<file path="src/rtl/nand_buf_pkg.sv">
// rtl/nand_buf_pkg.sv - shared page-buffer geometry and reader FSM state encoding
package nand_buf_pkg;

  localparam int BUF_ADDR_W = 11;
  localparam int BUF_DATA_W = 8;
  localparam int PAGE_BYTES = 1 << BUF_ADDR_W;

  typedef enum logic [1:0] {
    ST_IDLE   = 2'd0,
    ST_STREAM = 2'd1,
    ST_DRAIN  = 2'd2,
    ST_FIN    = 2'd3
  } rd_state_e;

endpackage

</file>
<file path="src/rtl/buf_skid_fifo.sv">
// rtl/buf_skid_fifo.sv - 2-entry fall-through FIFO; an empty FIFO presents incoming data the same cycle
module buf_skid_fifo #(
  parameter int DATA_W = 8
) (
  input  logic              clk,
  input  logic              rst,
  input  logic              flush,
  input  logic              s_tvalid,
  input  logic [DATA_W-1:0] s_tdata,
  output logic              m_tvalid,
  output logic [DATA_W-1:0] m_tdata,
  input  logic              m_tready,
  output logic [1:0]        count
);

  logic [DATA_W-1:0] mem [2];
  logic              rd_ptr;
  logic              wr_ptr;
  logic              push;
  logic              pop;

  // Incoming data is only stored when it cannot leave straight through
  assign push     = s_tvalid && !((count == 2'd0) && m_tready);
  assign pop      = (count != 2'd0) && m_tready;
  assign wr_ptr   = rd_ptr ^ count[0];
  assign m_tvalid = (count != 2'd0) || s_tvalid;

  always_comb begin
    m_tdata = '0;
    if (count != 2'd0) m_tdata = mem[rd_ptr];
    else if (s_tvalid) m_tdata = s_tdata;
  end

  always_ff @(posedge clk) begin
    if (rst || flush) begin
      rd_ptr <= 1'b0;
      count  <= 2'd0;
    end else begin
      if (push) mem[wr_ptr] <= s_tdata;
      if (pop) rd_ptr <= ~rd_ptr;
      count <= count + {1'b0, push} - {1'b0, pop};
    end
  end

endmodule

</file>
<file path="src/rtl/buf_page_reader.sv">
// rtl/buf_page_reader.sv - streams a byte range of the page buffer toward the NAND program path
module buf_page_reader
  import nand_buf_pkg::*;
#(
  parameter int ADDR_W = BUF_ADDR_W,
  parameter int DATA_W = BUF_DATA_W
) (
  input  logic              Clock,
  input  logic              Reset,
  input  logic              Start,
  input  logic [ADDR_W-1:0] StartAddr,
  input  logic [ADDR_W:0]   Length,
  input  logic              Abort,
  output logic              Busy,
  output logic              Done,
  output logic [ADDR_W-1:0] BufAddr,
  output logic              BufClkEn,
  output logic              BufWr,
  input  logic [DATA_W-1:0] BufQ,
  output logic [DATA_W-1:0] DOut,
  output logic              DValid,
  input  logic              DReady
);

  localparam logic [1:0]      IDLE     = ST_IDLE;
  localparam logic [1:0]      STREAM   = ST_STREAM;
  localparam logic [1:0]      DRAIN    = ST_DRAIN;
  localparam logic [1:0]      FIN      = ST_FIN;
  localparam logic [ADDR_W:0] PAGE_LEN = {1'b1, {ADDR_W{1'b0}}};
  localparam logic [ADDR_W:0] ONE      = {{ADDR_W{1'b0}}, 1'b1};

  logic [1:0]      state;
  logic [ADDR_W:0] rd_left;
  logic [ADDR_W:0] emit_left;
  logic [ADDR_W:0] len_sat;
  logic            in_flight;
  logic [1:0]      fifo_count;
  logic            active;
  logic            issue;
  logic            accept;
  logic            last_out;

  assign len_sat  = (Length > PAGE_LEN) ? PAGE_LEN : Length;
  assign active   = (state == STREAM) || (state == DRAIN);
  assign accept   = DValid && DReady;
  assign last_out = (emit_left == '0) || ((emit_left == ONE) && accept);

  // Held bytes plus the read still in the RAM pipeline must leave room for the new one
  assign issue = (state == STREAM) && !Abort && (rd_left != '0) &&
                 (({1'b0, fifo_count} + {2'b00, in_flight}) < 3'd2);

  assign BufClkEn = issue;
  assign BufWr    = 1'b0;
  assign Busy     = (state != IDLE);
  assign Done     = (state == FIN);

  always_ff @(posedge Clock) begin
    if (Reset) begin
      state     <= IDLE;
      BufAddr   <= '0;
      rd_left   <= '0;
      emit_left <= '0;
      in_flight <= 1'b0;
    end else begin
      in_flight <= issue;
      if (issue) begin
        BufAddr <= BufAddr + ADDR_W'(1);
        rd_left <= rd_left - ONE;
      end
      if (accept) emit_left <= emit_left - ONE;
      case (state)
        IDLE: if (Start) begin
          state     <= STREAM;
          BufAddr   <= StartAddr;
          rd_left   <= len_sat;
          emit_left <= len_sat;
        end
        STREAM: begin
          if (Abort) state <= FIN;
          else if (rd_left == '0) state <= last_out ? FIN : DRAIN;
          else if (issue && (rd_left == ONE)) state <= DRAIN;
        end
        DRAIN:   if (Abort || last_out) state <= FIN;
        FIN:     state <= IDLE;
        default: state <= IDLE;
      endcase
    end
  end

  // An abort discards both the stored bytes and whatever the RAM returns this cycle
  buf_skid_fifo #(.DATA_W(DATA_W)) u_fifo (
    .clk      (Clock),
    .rst      (Reset),
    .flush    (Abort && active),
    .s_tvalid (in_flight),
    .s_tdata  (BufQ),
    .m_tvalid (DValid),
    .m_tdata  (DOut),
    .m_tready (DReady),
    .count    (fifo_count)
  );

endmodule

</file>
<file path="config.mk">
export PLATFORM = asap7
export DESIGN_NAME = buf_page_reader
export DESIGN_NICKNAME = d
export VERILOG_FILES = /design/src/rtl/nand_buf_pkg.sv /design/src/rtl/buf_skid_fifo.sv /design/src/rtl/buf_page_reader.sv
export SDC_FILE = /design/constraint.sdc
export NUM_CORES = 1
export LEC_CHECK = 0
export BUFFER_PORTS_ARGS = -buffer_cell BUFx2_ASAP7_75t_R
export CORE_AREA = 1 1 15.8 8.7
export CORNER = TC
export DETAILED_ROUTE_END_ITERATION = 8
export DIE_AREA = 0 0 16.8 9.7
export GPL_ROUTABILITY_DRIVEN = 0
export HOLD_SLACK_MARGIN = 3.0
export PLACE_DENSITY = 0.73
export SLEW_MARGIN = 20
export SYNTH_ARGS = -nofsm -noshare
export SYNTH_HDL_FRONTEND = slang
export SYNTH_SLANG_ARGS = --single-unit
export TNS_END_PERCENT = 50
</file>
<file path="constraint.sdc">
# times in ps, capacitances in fF
create_clock -name Clock -period 240 [get_ports Clock]
set_input_delay 24 -clock Clock [delete_from_list [all_inputs] [get_ports Clock]]
set_output_delay 24 -clock Clock [all_outputs]
set_load 1 [all_outputs]
</file>
; Word level (Yosys, flattened, before mapping)
; Memory sizes are Yosys's and may differ from the RTL's. A register that Yosys moved wholly into a read port is not among the register bits.
; Index checks and enable logic that the tools add are counted.
[totals]
wordCells = 75
ram_bits = 16
out_inout_bits = 24
regBits = 41
in_bits = 36
mem_count = 1
[classes]
add_sub_neg = 6
n_bitwise = 2
order_cmp = 2
muxes = 24
reduce_logical = 25
eq_ne = 8
[mem_list]
columns = memory, words, word_bits, read_ports, rd_clocked_by_memory_dff, write_ports, line
row1 = u_fifo.mem, 2, 8, 1, 1, 1, buf_skid_fifo.sv:16  ; logic [DATA_W-1:0] mem [2];
[ops]
columns = cell, n
row1 = $mux 12, 7
row2 = $mux 11, 3
row3 = $eq 12x1->1 const B, 2
row4 = $logic_not 12->1, 2
row5 = $sub 12x1->12 const B, 2
row6 = $mux 8, 2
row7 = $gt 12x12->1 const B, 1
row8 = $reduce_bool 12->1, 1
row9 = $add 11x1->11 const B, 1
row10 = $logic_and 1x1->1, 10
row11 = $mux 2, 5
row12 = $pmux 2 s4, 1
row13 = $mux 1, 6
row14 = $logic_or 1x1->1, 5
row15 = $eq 2x2->1 const B, 2
row16 = $logic_not 2->1, 2
row17 = $ne 4x2->1 const B, 1
row18 = $reduce_bool 2->1, 2
row19 = $add 2x1->3, 1
row20 = $lt 3x2->1 const B, 1
row21 = $reduce_and 3->1, 1
row22 = $add 2x1->2, 1
row23 = $eq 2x1->1 const B, 1
row24 = $logic_not 1->1, 2
row25 = 5 further kinds, 5

; Depth between registers and ports, before layout
; Gate-level depths: netlist of the first run.
[logic_depth]
word_depth = 9
mapped_depth = 9
mapped_depth_nobuf = 6

; Cells and area by module
; A second synthesis of the first run with hierarchy kept.
[hier_totals]
hier_cells = 417
hier_area_um2 = 51.890
[modules_own_cells]
columns = module, n_inst, seq_area_each_um2, cells_each, area_each_um2
row1 = buf_page_reader, 1, 11.081, 288, 35.940
row2 = buf_skid_fifo, 1, 5.832, 129, 15.951

; Least setup slack after synthesis of the first run
; OpenSTA, ideal clock, no wires.
[synth_path]
path_type = reg-to-reg
start = register in_flight
end = register rd_left[10]
path_stages_with_launch = 8
setup_ps = 20.3
n_path_buf = 2
period_less_slack_ps = 273.8
path_slack_ps = -33.8
required_ps = 219.7
t_arrival_ps = 253.4
cell_sequence = DFFHQNx1 BUFx4f OA21x2 AND3x2 BUFx6f AND5x2 XNOR2x1 AO32x2
[synth_via]
elab_chain_cells = 6
[synth_lines]
columns = item, line
row1 = "start, declared", buf_page_reader.sv:36  ; logic in_flight;
row2 = "start signal, assigned", buf_page_reader.sv:65  ; in_flight <= issue;
row3 = $add 2x1->3 *, buf_page_reader.sv:50  ; (({1'b0, fifo_count} + {2'b00, in_flight}) < 3'd2);
row4 = $lt 3x2->1 *, buf_page_reader.sv:50
row5 = $logic_and 1x1->1 *, buf_page_reader.sv:49  ; assign issue = (state == STREAM) && !Abort && (rd_left != '0) &&
row6 = $mux 12 *, buf_page_reader.sv:66  ; if (issue) begin
row7 = $mux 12, buf_page_reader.sv:72  ; IDLE: if (Start) begin
row8 = $mux 12 *, buf_page_reader.sv:71  ; case (state)
row9 = "end signal, assigned", buf_page_reader.sv:68  ; rd_left <= rd_left - ONE;
row10 = "end signal, assigned", buf_page_reader.sv:75  ; rd_left <= len_sat;
row11 = "end, declared", buf_page_reader.sv:33  ; logic [ADDR_W:0] rd_left;
; Mark *: on every way between the ends. The rest lies on a longest branch, timed or not.
; A chain may end at the register's enable or synchronous reset.

; Worst setup path after layout of the first run
[layout_path]
start = register rd_left[6]
end = register BufAddr[9]
[layout_via]
elab_chain_cells = 6
[layout_lines]
columns = item, line
row1 = $reduce_bool 12->1 *, buf_page_reader.sv:49
row2 = $logic_and 1x1->1 * (2 in series), buf_page_reader.sv:49
row3 = $mux 11 *, buf_page_reader.sv:66
row4 = $mux 11, buf_page_reader.sv:72
row5 = $mux 11 *, buf_page_reader.sv:71
row6 = "end signal, assigned", buf_page_reader.sv:67  ; BufAddr <= BufAddr + ADDR_W'(1);
row7 = "end signal, assigned", buf_page_reader.sv:74  ; BufAddr <= StartAddr;
row8 = "end, declared", buf_page_reader.sv:16  ; output logic [ADDR_W-1:0] BufAddr,
; Marks and branches as above.

==> key figures, run 1 <==
Outcome
  – Status: complete, but fails checks
  – Failing checks: negative setup slack

Yosys
  – Synth async-reset ratio: 0%
  – Post-synthesis area per instance: 0.1277 sq um
  – Syn nets: 433
  – Synth top area share: 33.35%
  – Part of the Yosys area used for sequential elements: 33.35%
  – Synthesized flop and latch total: 58
  – Post-synth top cells: 58 x DFFHQNx1, 39 x OA21x2, 32 x INVx1
  – Post-Synthesis Cells: 397
  – Synth area leader: DFFHQNx1
  – Synth Flop Type: DFFHQNx1
  – Post-synthesis cell type count: 43
  – Synth warn: 1
  – Synth area leaders: DFFHQNx1 33%, OA21x2 7.8%, AO21x1 5.2%
  – Most frequent cell after synthesis: DFFHQNx1
  – Mapped cell area: 50.71 sq um

Clocking
  – CTS clk-pin slew, worst paths: 22 ps
  – Root Buffer: BUFx4
  – CTS buffer count: 9
  – Clk Latency, worst-skew pair: 63 ps
  – Clock buffer depth: 2
  – H-tree depth: 3
  – CTS Sinks: 58
  – CTS tree: built

STA
  – Final hold vios: 0
  – Final worst-path setup slack: -38.93 ps
  – Worst slew pin tran: 86.99 ps
  – Fin crit share: 116.2%
  – Setup TNS: -1084 ps
  – Fin crit period: 278.9 ps
  – Fmax: 3.585 GHz
  – Setup violations, final: 60
  – RSZ-0062 raised after global routing: true
  – Worst relative slew slack: 72.82%
  – Clock Skew: 3.746 ps
  – Hold WS: 9.278 ps
  – Max-slew violation count: 0

Power
  – Clock network fraction of design power: 23.2%
  – Sw frac: 31.78%
  – Peak VDD IR: 0.005354 V
  – Power Dens Cells: 17700 nW/um^2
  – Leakage power figure: 0.07866 uW
  – Internal power: 873.9 uW
  – Sequential share of power: 32.0%
  – Total power: 1281 uW
  – Part of the power in combinational logic: 44.9%
  – Psw: 407.2 uW

Layout
  – Total inserted antenna cells: 0
  – Area Growth Syn to Fin: 42.78%
  – Fill count: 531
  – FF+latch area: 16.91 sq um
  – Share of cells above drive strength 1: 57.19%
  – Post-Layout Cell Count: 647
  – Area of the multi-input gates: 31.81 sq um
  – Final net count: 622

Global routing
  – Total global-route track usage: 9.963%
  – Global route total overflow: 0
  – Vias in the first global route: 4313
  – Maximum number of pins on one net before global-route repair: 17
  – Global-route wire length before repair: 2072 um

Route
  – Vias per cell: 7.391
  – Vias post-DR: 4782
  – DRC: 0
  – Drt pass-1 iters: 4
  – Wire per inst: 2.230 um
  – Final antenna-violating net count: 0
  – Initial drt markers: 129
  – Total Wirelength: 1443 um

Min path
  – Worst Hold Class: input pin to flip-flop

Floorplan
  – Row Count: 28
  – Initial Util: 45.50%
  – Die area: 163.0 sq um
  – Core ar.: 111.5 sq um
  – Top Ports: 60
  – Chip Width: 16.80 um
  – Die height: 9.700 um

Worst setup path
  – Setup crit end kind: flip-flop
  – Crit path launch type: flip-flop
  – Worst EP required: 298 ps
  – Critical path class: flip-flop to flip-flop
  – WP data arrival: 337 ps
  – Crit Path Max Fanout: 11

Place
  – DP Wirelength: 909.2 um
  – Placed Instances: 557
  – Port bufs: 58

Job
  – Max_cap viols: 0
## worst max-delay path, cell delays in order (launching register included)
cell and delay [ps]:
DFFHQNx1 58, AND4x2 47, BUFx6f 23, NAND3x2 12, NAND2x2 17, INVx5 11, BUFx3 29, AO221x2 37
OA211x2 35
## what timing repair did
item,in CTS,in global routing
pin swaps,37,20
hold buffers,40,4
cloned,5,1
hold endpoints to repair,38,5
setup buffers,17,8
endpoints found under the setup margin,55,64
resized for setup,51,28
## per-stage QoR
stage,cell area (sq um),setup WS (ps),util (%)
2_1_floorplan,51.42,-28.57,-
3_3_place_gp,61.05,-17.87,54.78
3_5_place_dp,61.05,-19.90,54.78
4_1_cts,69.88,-35.30,62.70
5_1_grt,72.40,-42.13,64.97
6_report,72.40,-38.93,64.97
## layout make-up
type | instances | share of cell area, %
multi-input cells | 277 | 43.94
clock inverters | 1 | 0.1007
inverters | 33 | 2.114
tie cells | 1 | 0.06041
clock buffers | 15 | 3.101
well taps | 56 | 2.255
repair buffers | 206 | 25.07
flip-flops and latches | 58 | 23.36
## placed cells by master (no fill, tap or decap), types with 4 or more instances in the layout
cell type	n
AND3x4	6
AOI21x1	15
NAND3x2	6
AND2x2	13
XNOR2x2	9
BUFx10	4
AND4x1	19
NOR2x1	14
AO32x1	13
NAND2x1	18
XOR2x2	4
INVx1	31
BUFx6f	24
DFFHQNx1	58
OR3x1	15
AO21x1	29
OA21x2	39
BUFx4	9
OR2x2	4
OR4x1	8
OA211x2	5
BUFx3	89
BUFx2	92
AND5x1	4
AND4x2	5
AND3x1	11
NAND2x2	10
## layer usage
layer / vias to the layer above / GRT usage, % / wire [um]
M7: - / 0 / 0
M3: 394 / 16.72 / 619
M2: 2520 / 25.40 / 573
M1: 1800 / - / -
M5: 0 / 3.570 / 56
M6: 0 / 0 / 0
M4: 68 / 3.361 / 192
## state kept, by name (all words and copies together) (netlist names), named ones only
signal         flops
u_fifo.mem        16
u_fifo.count       2
state              2
BufAddr           11
rd_left           12
emit_left         12
u_fifo.rd_ptr      1
in_flight          1
## kinds of logic (layout without fill, tap and decap cells)
group,Yosys count,in the layout,share of synthesized area [%]
AO/OA/AOI/OAI,118,118,25.22
flip-flops,58,58,33.35
buffers and inverters,63,255,8.626
other,1,1,0.08626
XOR/XNOR,15,15,4.802
AND/OR/NAND/NOR,142,144,27.92
## final timing paths
| kind | from | endpoint | slack, ps | depth (start not counted) |
|---|---|---|---|---|
| setup / recovery | rd_left[6]$_SDFF_PP0_ | BufAddr[9]$_SDFF_PP0_ | -39 | 8 |
| hold reg to reg | u_fifo.mem[1][0]$_DFFE_PP_ | u_fifo.mem[1][0]$_DFFE_PP_ | 68 | 2 |
| hold / removal | Length[10] | rd_left[10]$_SDFF_PP0_ | 9 | 3 |
| setup reg to reg | rd_left[6]$_SDFF_PP0_ | BufAddr[9]$_SDFF_PP0_ | -39 | 8 |
## power by group through the flow
stage	clock, uW	sequential, uW	combinational (uW)
after detailed placement	0	416	481
after CTS	297	407	536
after floorplan	0	419	342
after global placement	0	415	478
final	297	409	575
after global routing	307	411	593
Note: power is estimated with default switching activity, not from simulation.
==> run 2, diff against run 1 <==
--- a/config.mk
+++ b/config.mk
@@ -6,13 +6,13 @@
 export NUM_CORES = 1
 export LEC_CHECK = 0
 export BUFFER_PORTS_ARGS = -buffer_cell BUFx2_ASAP7_75t_R
-export CORE_AREA = 1 1 15.8 8.7
+export CORE_AREA = 1 1 16.2 8.9
 export CORNER = TC
 export DETAILED_ROUTE_END_ITERATION = 8
-export DIE_AREA = 0 0 16.8 9.7
+export DIE_AREA = 0 0 17.2 9.9
 export GPL_ROUTABILITY_DRIVEN = 0
 export HOLD_SLACK_MARGIN = 3.0
-export PLACE_DENSITY = 0.73
+export PLACE_DENSITY = 0.7
 export SLEW_MARGIN = 20
 export SYNTH_ARGS = -nofsm -noshare
 export SYNTH_HDL_FRONTEND = slang
==> key figures, run 2 (same netlist as run 1, synthesis figures left out) <==
Layout
  – FF+latch area: 16.91 sq um
  – Top reg by flops: u_fifo.mem
  – Max reg flops: 16
  – Most frequent cells in the layout: 85 x BUFx3, 82 x BUFx2, 58 x DFFHQNx1
  – Final net count: 602
  – Largest registers: u_fifo.mem: 16 flops, emit_left: 12 flops, rd_left: 12 flops
  – Total inserted antenna cells: 0
  – Share of cells above drive strength 1: 53.77%
  – Fill count: 585
  – Most common cell after layout, fill and taps aside: BUFx3
  – Area of the multi-input gates: 31.04 sq um
  – Cell area after layout: 69.56 sq um
  – Area Growth Syn to Fin: 37.18%
  – Post-Layout Cell Count: 627

STA
  – Max-slew violation count: 0
  – Final worst-path setup slack: -29.66 ps
  – Hold WS: 5.325 ps
  – Worst relative slew slack: 79.78%
  – Clock Skew: 4.890 ps
  – Fmax: 3.708 GHz
  – Setup violations, final: 51
  – Worst slew pin tran: 64.72 ps
  – Fin crit period: 269.7 ps
  – RSZ-0062 raised after global routing: true
  – Final hold vios: 0
  – Fin crit share: 112.4%

Route
  – Routed wl M3: 545 um
  – DRC: 0
  – Total Wirelength: 1166 um
  – WL M2: 461 um
  – Initial drt markers: 97
  – Wire per inst: 1.860 um
  – Vias post-DR: 4320
  – M4 Wirelength: 122 um
  – Final antenna-violating net count: 0
  – Drt pass-1 iters: 4
  – Vias per cell: 6.890

Worst setup path
  – Setup crit end kind: output port
  – Crit Path Max Fanout: 4
  – R2R Path Start: u_fifo.count[1]$_SDFF_PP0_
  – WP data arrival: 246 ps
  – Reg2Reg Setup Slack: -28 ps
  – Worst EP required: 216 ps
  – Crit path launch type: flip-flop
  – Worst Reg-to-Reg Cells: 8
  – Reg-to-reg critical path endpoint: rd_left[10]$_SDFF_PP0_
  – Critical path class: flip-flop to output port

Power
  – Peak VDD IR: 0.005282 V
  – Leakage power figure: 0.07346 uW
  – Power Dens Cells: 17470 nW/um^2

Outcome
  – Status: complete, but fails checks
  – Failing checks: negative setup slack

Min path
  – Hold Path Sink: rd_left[11]$_SDFF_PP0_
  – Min-delay src: Reset
  – Hold Path Stages: 3
  – Worst Hold Class: input pin to flip-flop

Global routing
  – Vias in the first global route: 4163
  – Global-route wire length before repair: 1904 um
  – Global route total overflow: 0
  – Total global-route track usage: 8.529%
  – Maximum number of pins on one net before global-route repair: 29

Clocking
  – CTS clk-pin slew, worst paths: 23 ps
  – Root Buffer: BUFx4
  – H-tree depth: 3
  – Clock buffer depth: 2
  – CTS Sinks: 58
  – CTS tree: built
  – Clk Latency, worst-skew pair: 62 ps
  – CTS buffer count: 9

Floorplan
  – Die height: 9.900 um
  – Top Ports: 60
  – Chip Width: 17.20 um
  – Initial Util: 44.20%
  – Core ar.: 114.7 sq um
  – Row Count: 28
  – Die area: 170.3 sq um

Place
  – Port bufs: 58
  – Placed Instances: 554
  – DP Wirelength: 820 um
  – Cell Area, Placed: 60.90 sq um
  – Placement Setup Slack: -22.16 ps

Job
  – Max_cap viols: 0
==> run 2: routing by layer <==
metal | up-vias | track usage (%) | part of all wire (%)
M1 | 1758 | - | -
M2 | 2277 | 19.23 | 40
M3 | 247 | 16.84 | 47
M4 | 38 | 2.884 | 10
M5 | 0 | 2.479 | 3.2
M6 | 0 | 0 | 0
M7 | - | 0 | 0
==> run 2: final cells by class <==
class	count	share of cell area, %
multi-input cells	276	44.62
flip-flops and latches	58	24.31
repair buffers	187	23.43
clock buffers	14	2.746
well taps	56	2.348
inverters	33	2.264
clock inverters	2	0.2096
tie cells	1	0.06288
==> run 2: report_power, final <==
group | switching [uW] | total, uW | internal (uW)
Combinational | 234 | 549 | 315
Sequential | 34.1 | 403 | 369
Clock | 110 | 262 | 152
==> run 2: repair_timing <==
item / 4_1_cts / 5_1_grt
setup buffers: 17 / 6
cloned: 1 / 0
endpoints found under the setup margin: 58 / 64
endpoints found under the hold margin: 33 / 15
gates resized for setup: 40 / 8
hold buffers: 25 / 9
pin swaps: 14 / 15
==> run 2: worst max-delay path, cell delays in order, from the launching register on <==
cell and delay [ps]:
DFFHQNx1 59, AND4x2 42, BUFx3 22, NAND3x2 15, NAND2x2 19, INVx5 10, BUFx6f 17
==> run 2: worst max path at each step <==
stage                                     from                         end  slack (ps)  depth (start not counted)
finish                   rd_left[0]$_SDFF_PP0_                    BufClkEn         -30                          6
global route        u_fifo.count[0]$_SDFF_PP0_                    BufClkEn         -40                          6
detailed placement  u_fifo.count[1]$_SDFF_PP0_  u_fifo.mem[1][5]$_DFFE_PP_         -22                          5
floorplan                rd_left[1]$_SDFF_PP0_       rd_left[0]$_SDFF_PP0_         -29                          7
CTS                 u_fifo.count[1]$_SDFF_PP0_                    BufClkEn         -30                          6
global placement    u_fifo.count[1]$_SDFF_PP0_  u_fifo.mem[1][5]$_DFFE_PP_         -18                          5
==> run 2: stage by stage <==
stage | setup TNS (ps) | power [uW] | utilization, %
after global routing | -1138 | 1253 | 60.64
after floorplan | -455.0 | 761.9 | -
after global placement | -571.7 | 896.0 | 53.09
after detailed placement | -655.0 | 899.1 | 53.09
after CTS | -657.0 | 1201 | 59.14
final | -706.5 | 1215 | 60.64
==> run 3, diff against run 2 <==
--- a/config.mk
+++ b/config.mk
@@ -8,11 +8,13 @@
 export BUFFER_PORTS_ARGS = -buffer_cell BUFx2_ASAP7_75t_R
 export CORE_AREA = 1 1 16.2 8.9
 export CORNER = TC
+export CTS_BUF_LIST = BUFx8_ASAP7_75t_R
 export DETAILED_ROUTE_END_ITERATION = 8
 export DIE_AREA = 0 0 17.2 9.9
 export GPL_ROUTABILITY_DRIVEN = 0
 export HOLD_SLACK_MARGIN = 3.0
 export PLACE_DENSITY = 0.7
+export SETUP_SLACK_MARGIN = 2.0
 export SLEW_MARGIN = 20
 export SYNTH_ARGS = -nofsm -noshare
 export SYNTH_HDL_FRONTEND = slang
==> key figures, run 3 (same netlist as run 1, synthesis figures left out) <==
Layout
  – Top reg by flops: u_fifo.mem
  – Post-Layout Cell Count: 599
  – Area Growth Syn to Fin: 32.89%
  – Total inserted antenna cells: 0
  – Most common cell after layout, fill and taps aside: BUFx3
  – Final net count: 575
  – Max reg flops: 16
  – Largest registers: u_fifo.mem: 16 flops, emit_left: 12 flops, rd_left: 12 flops
  – Final core occ: 58.74%
  – Most frequent cells in the layout: 74 x BUFx3, 66 x BUFx2, 58 x DFFHQNx1
  – Share of cells above drive strength 1: 51.01%
  – Fill count: 588

STA
  – Fin crit share: 107.3%
  – Worst relative slew slack: 77.49%
  – Final hold vios: 0
  – Max-slew violation count: 0
  – Setup TNS: -500.6 ps
  – Clock Skew: 2.910 ps
  – Final worst-path setup slack: -17.51 ps
  – Setup violations, final: 51
  – Worst slew pin tran: 72.02 ps
  – RSZ-0062 raised after global routing: true
  – Fin crit period: 257.5 ps
  – Fmax: 3.883 GHz

Clocking
  – CTS tree: built
  – CTS buffer count: 9
  – Clock buffer depth: 2
  – H-tree depth: 3
  – CTS clk-pin slew, worst paths: 14 ps
  – Root Buffer: BUFx8
  – CTS Sinks: 58
  – Clk Latency, worst-skew pair: 52 ps

Worst setup path
  – Worst EP required: 280 ps
  – Setup crit end kind: flip-flop
  – Critical path class: flip-flop to flip-flop
  – Crit path launch type: flip-flop
  – WP data arrival: 298 ps
  – Crit Path Max Fanout: 16

Floorplan
  – Initial Util: 44.20%
  – Core ar.: 114.7 sq um
  – Row Count: 28
  – Chip Width: 17.20 um
  – Die area: 170.3 sq um
  – Die height: 9.900 um
  – Top Ports: 60

Place
  – DP Wirelength: 801.5 um
  – Placed Instances: 550
  – Port bufs: 58

Global routing
  – Maximum number of pins on one net before global-route repair: 19
  – Global route total overflow: 0
  – Vias in the first global route: 3983
  – Global-route wire length before repair: 1833 um
  – Total global-route track usage: 8.253%

Route
  – Initial drt markers: 73
  – Final antenna-violating net count: 0
  – Total Wirelength: 1136 um
  – Vias post-DR: 4303
  – Drt pass-1 iters: 2
  – DRC: 0
  – Wire per inst: 1.896 um
  – Vias per cell: 7.184

Power
  – Leakage power figure: 0.07030 uW
  – Clock network fraction of design power: 20.5%
  – Internal power: 798.1 uW
  – Power Dens Cells: 17350 nW/um^2
  – Sequential share of power: 34.7%
  – Sw frac: 31.72%
  – Part of the power in combinational logic: 44.8%
  – Psw: 370.8 uW
  – Peak VDD IR: 0.006096 V

Outcome
  – Failing checks: negative setup slack
  – Status: complete, but fails checks

Job
  – Max_cap viols: 0

Min path
  – Worst Hold Class: input pin to flip-flop
==> run 3: per-stage QoR <==
step | setup slack, ps | hold WS (ps) | total power [uW] | instance area (sq um)
finish | -17.51 | 6.228 | 1169 | 67.39
global route | -24.14 | 4.345 | 1205 | 67.39
CTS | -15.38 | 4.561 | 1159 | 66.27
detailed placement | -24.67 | 51.86 | 879.8 | 60.49
global placement | -23.00 | 52.25 | 878.3 | 60.49
floorplan | -28.46 | 30.93 | 761.9 | 51.45
==> run 3: path summary, 6_finish.rpt <==
kind | start | to | slack, ps | cells past startpoint
min | Length[10] | rd_left[10]$_SDFF_PP0_ | 6 | 2
min reg2reg | u_fifo.mem[0][2]$_DFFE_PP_ | u_fifo.mem[0][2]$_DFFE_PP_ | 66 | 2
max reg2reg | u_fifo.count[0]$_SDFF_PP0_ | u_fifo.mem[0][5]$_DFFE_PP_ | -18 | 7
max | u_fifo.count[0]$_SDFF_PP0_ | u_fifo.mem[0][5]$_DFFE_PP_ | -18 | 7
==> run 3: critical path, cell delays in order, from the launching register on <==
cell and delay (ps):
DFFHQNx1 61, BUFx3 28, BUFx4f 20, XOR2x2 27, OR4x1 40, BUFx6f 27
NAND2x1 15, OA21x2 23
==> run 3: layer usage <==
| metal | vias to the layer above | GRT usage (%) | share of wire, % | routed length [um] |
|---|---|---|---|---|
| M1 | 1701 | - | - | - |
| M2 | 2293 | 18.64 | 39 | 446 |
| M6 | 0 | 0 | 0 | 0 |
| M3 | 272 | 16.04 | 47 | 537 |
| M5 | 0 | 2.381 | 3.1 | 35 |
| M4 | 37 | 3.065 | 10 | 117 |
| M7 | - | 0 | 0 | 0 |
==> run 3: repair_timing <==
item | 4_1_cts | 5_1_grt
setup endpoints to repair | 60 | 60
setup buffers | 17 | 6
pin swaps | 22 | 16
hold endpoints to repair | 20 | 0
gates cloned | 1 | 0
gates resized for setup | 30 | 9
hold buffers | 11 | 0
==> run 3: cell type report <==
| type | instances | area (sq um) | share of cell area [%] |
|---|---|---|---|
| clock inverters | 6 | 0.3208 | 0.4760 |
| multi-input cells | 276 | 31.26 | 46.39 |
| repair buffers | 160 | 14.11 | 20.94 |
| well taps | 56 | 1.633 | 2.423 |
| clock buffers | 9 | 1.575 | 2.337 |
| tie cells | 1 | 0.04374 | 0.06491 |
| flip-flops and latches | 58 | 16.91 | 25.10 |
| inverters | 33 | 1.531 | 2.272 |
==> run 3: power by group through the flow <==
| stage | Sequential [uW] | Combinational (uW) | Clock (uW) |
|---|---|---|---|
| after detailed placement | 417 | 463 | 0 |
| after CTS | 406 | 510 | 243 |
| final | 406 | 523 | 240 |
| after global placement | 417 | 461 | 0 |
| after floorplan | 419 | 342 | 0 |
| after global routing | 409 | 544 | 252 |
